File: src/rtl/sub_serial.sv
// Digit-serial unsigned subtractor: d = x - y as a width+1 bit two's-complement
// value, consuming `digit` bits per cycle through a single digit-wide adder cell.
`ifndef WIDTH
`define WIDTH 32
`endif

module sub_serial_digit #(
  parameter int digit = 4
) (
  input  logic [digit-1:0] a,
  input  logic [digit-1:0] b,
  input  logic             cin,
  output logic [digit-1:0] r,
  output logic             cout
);
  // a - b as a + ~b + cin; the carry out of the digit is the inverted borrow
  logic [digit:0] sum;
  assign sum  = {1'b0, a} + {1'b0, ~b} + {{digit{1'b0}}, cin};
  assign r    = sum[digit-1:0];
  assign cout = sum[digit];
endmodule

module sub_serial #(
  parameter int width = `WIDTH,
  parameter int digit = 4
) (
  input  logic             clk,
  input  logic             rst,
  input  logic             in_valid,
  output logic             in_ready,
  input  logic [width-1:0] x,
  input  logic [width-1:0] y,
  output logic             out_valid,
  input  logic             out_ready,
  output logic [width:0]   d,
  output logic             busy
);
  localparam int N  = (digit > 0) ? width / digit : 1;
  localparam int CW = (N > 1) ? $clog2(N) : 1;
  localparam logic [CW-1:0] LAST = CW'(N - 1);

  if (digit < 1 || digit > width || (width % digit) != 0 || (digit & (digit - 1)) != 0) begin : g_bad_digit
    $error("sub_serial: digit must be a power of two dividing width");
  end

  typedef enum logic [1:0] {IDLE, RUN, DONE} state_t;

  state_t           state;
  logic [width-1:0] xs, ys, res;
  logic             carry;
  logic [CW-1:0]    cnt;

  logic [digit-1:0] r_dig;
  logic             c_nxt;
  logic [width-1:0] res_nxt;

  sub_serial_digit #(.digit(digit)) u_digit (
    .a    (xs[digit-1:0]),
    .b    (ys[digit-1:0]),
    .cin  (carry),
    .r    (r_dig),
    .cout (c_nxt)
  );

  // New digit enters at the top so after N steps the LSD has reached bit 0
  assign res_nxt = width'({r_dig, res} >> digit);

  always_ff @(posedge clk) begin
    if (rst) begin
      state     <= IDLE;
      xs        <= '0;
      ys        <= '0;
      res       <= '0;
      carry     <= 1'b0;
      cnt       <= '0;
      in_ready  <= 1'b1;
      out_valid <= 1'b0;
      busy      <= 1'b0;
      d         <= '0;
    end else begin
      case (state)
        IDLE: if (in_valid) begin
          xs       <= x;
          ys       <= y;
          carry    <= 1'b1;
          cnt      <= '0;
          state    <= RUN;
          in_ready <= 1'b0;
          busy     <= 1'b1;
        end
        RUN: begin
          xs    <= xs >> digit;
          ys    <= ys >> digit;
          carry <= c_nxt;
          res   <= res_nxt;
          cnt   <= cnt + CW'(1);
          if (cnt == LAST) begin
            d         <= {~c_nxt, res_nxt};
            state     <= DONE;
            out_valid <= 1'b1;
          end
        end
        DONE: if (out_ready) begin
          state     <= IDLE;
          out_valid <= 1'b0;
          in_ready  <= 1'b1;
          busy      <= 1'b0;
        end
        default: state <= IDLE;
      endcase
    end
  end
endmodule

File: config.mk
export PLATFORM = asap7
export DESIGN_NAME = sub_serial
export DESIGN_NICKNAME = d
export VERILOG_FILES = /design/src/rtl/sub_serial.sv
export SDC_FILE = /design/constraint.sdc
export NUM_CORES = 1
export LEC_CHECK = 0
export BUFFER_PORTS_ARGS = -buffer_cell BUFx2_ASAP7_75t_R
export CAP_MARGIN = 20
export CELL_PAD_IN_SITES_DETAIL_PLACEMENT = 2
export CELL_PAD_IN_SITES_GLOBAL_PLACEMENT = 2
export CORE_AREA = 2 2 18.1 18.3
export CORNER = WC
export DETAILED_ROUTE_END_ITERATION = 6
export DIE_AREA = 0 0 20.1 20.3
export PLACE_DENSITY_LB_ADDON = 0.05
export SLEW_MARGIN = 20
export SYNTH_ARGS = -nofsm -noshare
export SYNTH_HDL_FRONTEND = slang
export SYNTH_SLANG_ARGS = --single-unit
File: constraint.sdc
# times in ps, capacitances in fF
create_clock -name clk -period 414 [get_ports clk]
set_clock_uncertainty 20 [all_clocks]
set_input_delay 20.7 -clock clk [delete_from_list [all_inputs] [get_ports clk]]
set_output_delay 20.7 -clock clk [all_outputs]
set_load 5 [all_outputs]
==> impl_metrics.ini, run 1 <==
[routing]
top_layer_used = M5
via_per_inst = 6.62
wl_m2_um = 893
wl_m4_um = 147
drtPass1Iterations = 4
routed_wl_mm = 2.38
wl_per_cell_um = 2.35
drc_errors = 0
wl_m3_mm = 1.25
ant_nets = 0
first_iter_violations = 217
vias = 6701

[timing]
worstMarginPinSlew_ps = 233
maxSlewHeadroom = 0.273
final-setup-viol-count = 5
fin_crit_ps = 477
fmax_mhz = 2100
rsz0062_at_grt = yes
finalCritPeriodShare = 1.15
maxSlewViolCount = 0
layout_setup_ws_ps = -62.7
final_hold_viol_count = 0

[cells_and_area]
diodes = 0
area_growth_pct = 31.2
regArea_sq_um = 39.1
multiInputGateArea_sq_um = 38.4
drive_gt1_frac = 0.535
final_core_util = 0.457
fill_cells = 1634
fin_nets = 953

[power]
p_total_mw = 0.795
power_density_nw_per_um2 = 6810
ir_worst_vdd_mv = 2.74
p_leak_nw = 1340

[clock_tree]
numCtsBuffers = 17
cts_tree = done
htreeDepth = 4
cts.reportedPaths.clkPinSlew_ps = 23
cts_root_buf = BUFx4
clk_latency_ps = 123
clockBufferDepth = 2
clock_sinks = 134

[place]
io_buffer_count = 103
gp_congestion = 0.508
post-dp-hpwl_mm = 1.37

[synthesis]
synth_comb_area_leader = compound AO/OA/AOI/OAI gates
syn-num-nets = 682
synthDistinctLibCells = 28
yosysWarnings = 1
syn_area_per_cell_sq_um = 0.146
synthXorXnorAreaFrac = 0.00361
ys_ff_latch = 134
synth_compound_area_frac = 0.396
synthesis.area_sq_um = 89.0
synth_top_cell_area_share = 0.439
synth_fa_ha_area_frac = 0.00983
synthSimpleGateAreaFrac = 0.0216
synth-seq-area-share = 0.439
syn-instance-count = 611
synth_area_leaders = DFFHQNx1, AOI211x1, OA211x2
yosysTopAreaCell = DFFHQNx1

[worst_hold_path]
min_path_type = input port to flip-flop

[outcome]
violations = negative setup slack
outcome = complete, but fails checks

[critical_path]
path_class = flip-flop to flip-flop
end_kind = flip-flop
cp_max_fo = 2
worstPathRequired_ps = 494
critical_path.startpoint_type = flip-flop
cp_data_arrival_time_ps = 556

[floorplanning]
die_h_um = 20.3
core_area_sq_um = 255
fp.dieW_um = 20.1
rows = 59
die-area_sq_um = 408
start_util = 0.348
boundaryPins = 104

[global_route]
grt_pass1_vias = 6721
grt.overflow.total = 0
grt.total_usage = 0.0672
grt_pass1_wl_mm = 3.58
grt_start_max_net_pins = 60

[flow_run]
max_cap_violations = 0
[logic make-up after synthesis]
logic type	count (synthesis)
flops	134
xor+xnor	2
compound gates	272
buf+inv	177
simple gates	21
fa+ha+maj	5
[area by class of cell]
type,instances,share of cell area
inverter,83,0.0322
clock inverter,10,0.0102
tap,118,0.0295
multi-input combinational,300,0.329
sequential,134,0.335
timing repair buffer,346,0.226
clock buffer,22,0.0385
[state kept, by name (all words and copies together), names as in the netlist, 2 cells and up]
name / cells
xs: 32
res: 28
cnt: 3
ys: 32
state: 2
d: 33
[worst max-delay path: stages, from the launching register on]
cell	delay, ps
DFFHQNx1	94
FAx1	44
INVx1	29
FAx1	58
FAx1	45
XOR2x2	59
XNOR2x2	57
NOR2x1	16
OA21x2	32
[repair_timing]
| item | CTS | global route |
|---|---|---|
| setup buffers | 3 | 1 |
| resized for setup | 2 | 5 |
| hold buffers | 162 | 50 |
| cloned | 0 | 0 |
| hold endpoints to repair | 71 | 49 |
| endpoints found under the setup margin | 6 | 13 |
| pin swaps | 2 | 1 |
[worst paths after layout]
path / from / endpoint / slack (ps) / cells after the start
max: carry / res[31] / -63 / 8
min: y[6] / ys[6] / 13 / 7
max reg2reg: carry / res[31] / -63 / 8
min reg2reg: res[15] / d[11] / 50 / 1
[per-stage QoR]
step	instance area [sq um]	cells	setup TNS [ps]	hold slack (ps)	setup WS [ps]
CTS	113	963	-195	-41.0	-64.2
finish	117	1013	-177	12.6	-62.7
detailed placement	95.2	767	-162	37.8	-68.4
global placement	95.2	767	-126	37.5	-58.9
floorplan	89.0	611	-154	18.6	-60.1
global route	117	1013	-273	8.97	-81.9
[power breakdown]
part           internal, mW  total [mW]  switching, mW  leakage [nW]
Sequential            0.326       0.339         0.0129           366
Clock                 0.189       0.322          0.133           110
Combinational        0.0721       0.134         0.0611           864
[cells in the final DEF (no fill, tap or decap), types with 5 or more instances in the layout]
cell type	synthesis	routed
BUFx10	0	20
AO21x1	25	25
AOI211x1	57	57
OR3x1	5	5
OAI22x1	33	33
OA211x2	84	84
AO32x1	8	8
INVx1	82	78
BUFx2	81	328
BUFx3	3	6
OAI21x1	59	59
INVx5	0	6
DFFHQNx1	134	132
NAND2x1	6	6
BUFx6f	3	12
[routing by layer]
| metal | track usage | vias up |
|---|---|---|
| M1 | - | 2679 |
| M2 | 0.141 | 3705 |
| M3 | 0.140 | 253 |
| M4 | 0.0233 | 64 |
| M5 | 0.0216 | 0 |
| M6 | 0 | 0 |
| M7 | 0 | - |
[synth_stat cells]
master	n
AO21x1	25
FAx1	3
NAND2x1	6
NOR2x1	2
BUFx2	81
AOI211x1	57
INVx1	82
BUFx6f	3
OAI21x1	59
OAI22x1	33
MAJx2	2
AO32x1	8
OR4x1	1
DFFHQNx1	134
AND3x1	3
OA211x2	84
BUFx3	3
NAND2x2	1
OA21x2	3
BUFx12f	3
OR2x2	2
AOI21x1	3
XNOR2x2	1
XOR2x2	1
INVx4	1
OR3x1	5
AND4x1	1
BUFx4f	4
Note: power is estimated with default switching activity, not from simulation.
==> run 2: changes to the inputs <==
SETUP_SLACK_MARGIN = 20.0   (was unset)
==> run 2 against run 1 <==
  * Die area unchanged
  * Count of clock-buffer cells in the layout unchanged
  * The run still ends with negative setup slack unresolved
  * Register-to-register slack got worse by 2 ps
  * Largest cell class unchanged
==> impl_metrics.ini, run 2 (synthesis results as in run 1) <==
[critical_path]
rr_endpoint = res[31]
critPathMostFrequentCell = FAx1
critical_path.startpoint_type = flip-flop
cpLargestDelayFamily = adder cells
path_buf_inv = 2
end_kind = flip-flop
regToRegSetupSlack_ps = -65
cp_max_fo = 2
path_cells = INVx1 > FAx1 > INVx1 > FAx1 > FAx1 > XOR2x2 > XNOR2x2 > NOR2x1 > OA21x2
reg2reg_depth = 9
path_class = flip-flop to flip-flop
cpMaxStageDelayCell = DFFHQNx1
cp_data_arrival_time_ps = 560
reg2reg_from = ys[0]
worst_path_largest_cell_delay_ps = 81
worstPathRequired_ps = 496

[floorplanning]
die-area_sq_um = 408
core_area_sq_um = 255
start_util = 0.348
boundaryPins = 104
die_h_um = 20.3
rows = 59
fp.dieW_um = 20.1

[cells_and_area]
final_cell_mix = BUFx2, DFFHQNx1, OA211x2, INVx1, OAI21x1
design_area_sq_um = 121
largest_register = d
drive_gt1_frac = 0.544
final_cells = 1029
area_growth_pct = 35.5
diodes = 0
largest_register_ffs = 33
top_regs = d x33, xs x32, ys x32
fin_nets = 969
final_common_cell = BUFx2

[flow_run]
max_cap_violations = 0

[power]
p_leak_nw = 1420
ir_worst_vdd_mv = 3.04
power_density_nw_per_um2 = 6950

[timing]
final_hold_viol_count = 0
maxSlewHeadroom = 0.357
fin_crit_ps = 479
fmax_mhz = 2090
worstMarginPinSlew_ps = 206
final-setup-viol-count = 7
tns_ps = -193
rsz0062_at_grt = yes
hold_ws_ps = 6.60
finalCritPeriodShare = 1.16
layout_setup_ws_ps = -64.5
maxSlewViolCount = 0

[clock_tree]
cts.reportedPaths.clkPinSlew_ps = 25
numCtsBuffers = 17
cts_tree = done
clk_latency_ps = 125
cts_root_buf = BUFx4
clock_sinks = 134
clockBufferDepth = 2
htreeDepth = 4

[worst_hold_path]
min_path_type = input port to flip-flop
whs_path_depth = 6
hold_start = in_valid
holdPathEnd = busy

[outcome]
outcome = complete, but fails checks
violations = negative setup slack

[routing]
via_per_inst = 6.60
routed_wl_mm = 2.55
vias = 6791
ant_nets = 0
wl_per_cell_um = 2.48
drc_errors = 0
drtPass1Iterations = 3
first_iter_violations = 128

[global_route]
grt_start_max_net_pins = 42
grt_pass1_wl_mm = 3.56
busiest_layer = M3
grt.overflow.total = 0
use_m3 = 0.143
use_m4 = 0.0305
grt_pass1_vias = 6570
use_m2 = 0.135
grt.total_usage = 0.0676

[place]
io_buffer_count = 103
gp_congestion = 0.522
placed_cell_area_sq_um = 95.4
post-place-ws_ps = -74.6
post-dp-hpwl_mm = 1.40
dp.cells = 768
[run 2: changes by cell type in the layout (fill, tap and decap cells not counted), moves of 2 or more]
cell          change
BUFx12f           +6
BUFx6f            +3
INVx5             -3
BUFx24            +2
CKINVDCx5p33      +3
INVx6             +2
BUFx2             +5
[run 2: worst max path at each step]
| stage | from | end | slack [ps] | cells after the start |
|---|---|---|---|---|
| after CTS | ys[0] | res[31] | -60 | 9 |
| after global placement | carry | res[31] | -68 | 8 |
| after global routing | ys[0] | res[31] | -79 | 9 |
| after floorplan | ys[0] | res[31] | -60 | 9 |
| after detailed placement | carry | res[31] | -75 | 8 |
| final | ys[0] | res[31] | -65 | 9 |
[run 2: worst min-delay path: cells and delay by family]
family                 cells  cell delay, ps
AND/OR/NAND/NOR            1              40
buffers and inverters      4              98
AO/OA/AOI/OAI              1              13
[run 2: per-layer routing]
metal | routed length (um) | up-vias
M6 | 0 | 0
M4 | 162 | 63
M3 | 1340 | 260
M2 | 963 | 3757
M5 | 84 | 0
M1 | - | 2711
M7 | 0 | -
[run 2: what timing repair did]
action,in CTS,in global routing
gates cloned,0,7
hold buffers,161,51
endpoints found under the setup margin,73,94
setup buffers,3,7
pin swaps,1,12
endpoints found under the hold margin,112,51
gates resized for setup,9,26
[run 2: power breakdown]
part           internal (mW)  leakage (nW)  switching [mW]
Clock                  0.219           126           0.143
Sequential             0.325           366          0.0129
Combinational         0.0743           932          0.0623
Total                  0.619          1420           0.218
[run 2: cell type report]
| cell class | count | area, sq um |
|---|---|---|
| clock inverter | 10 | 1.91 |
| tap | 118 | 3.44 |
| timing repair buffer | 362 | 28.9 |
| clock buffer | 22 | 5.09 |
| inverter | 83 | 3.76 |
| sequential | 134 | 39.1 |
| multi-input combinational | 300 | 38.4 |
| fill | 1625 | 135 |
[run 2: through the flow]
step	total power, mW	utilization
after CTS	0.829	0.448
after detailed placement	0.453	0.373
final	0.838	0.472
after floorplan	0.435	-
after global placement	0.452	0.373
after global routing	0.861	0.472
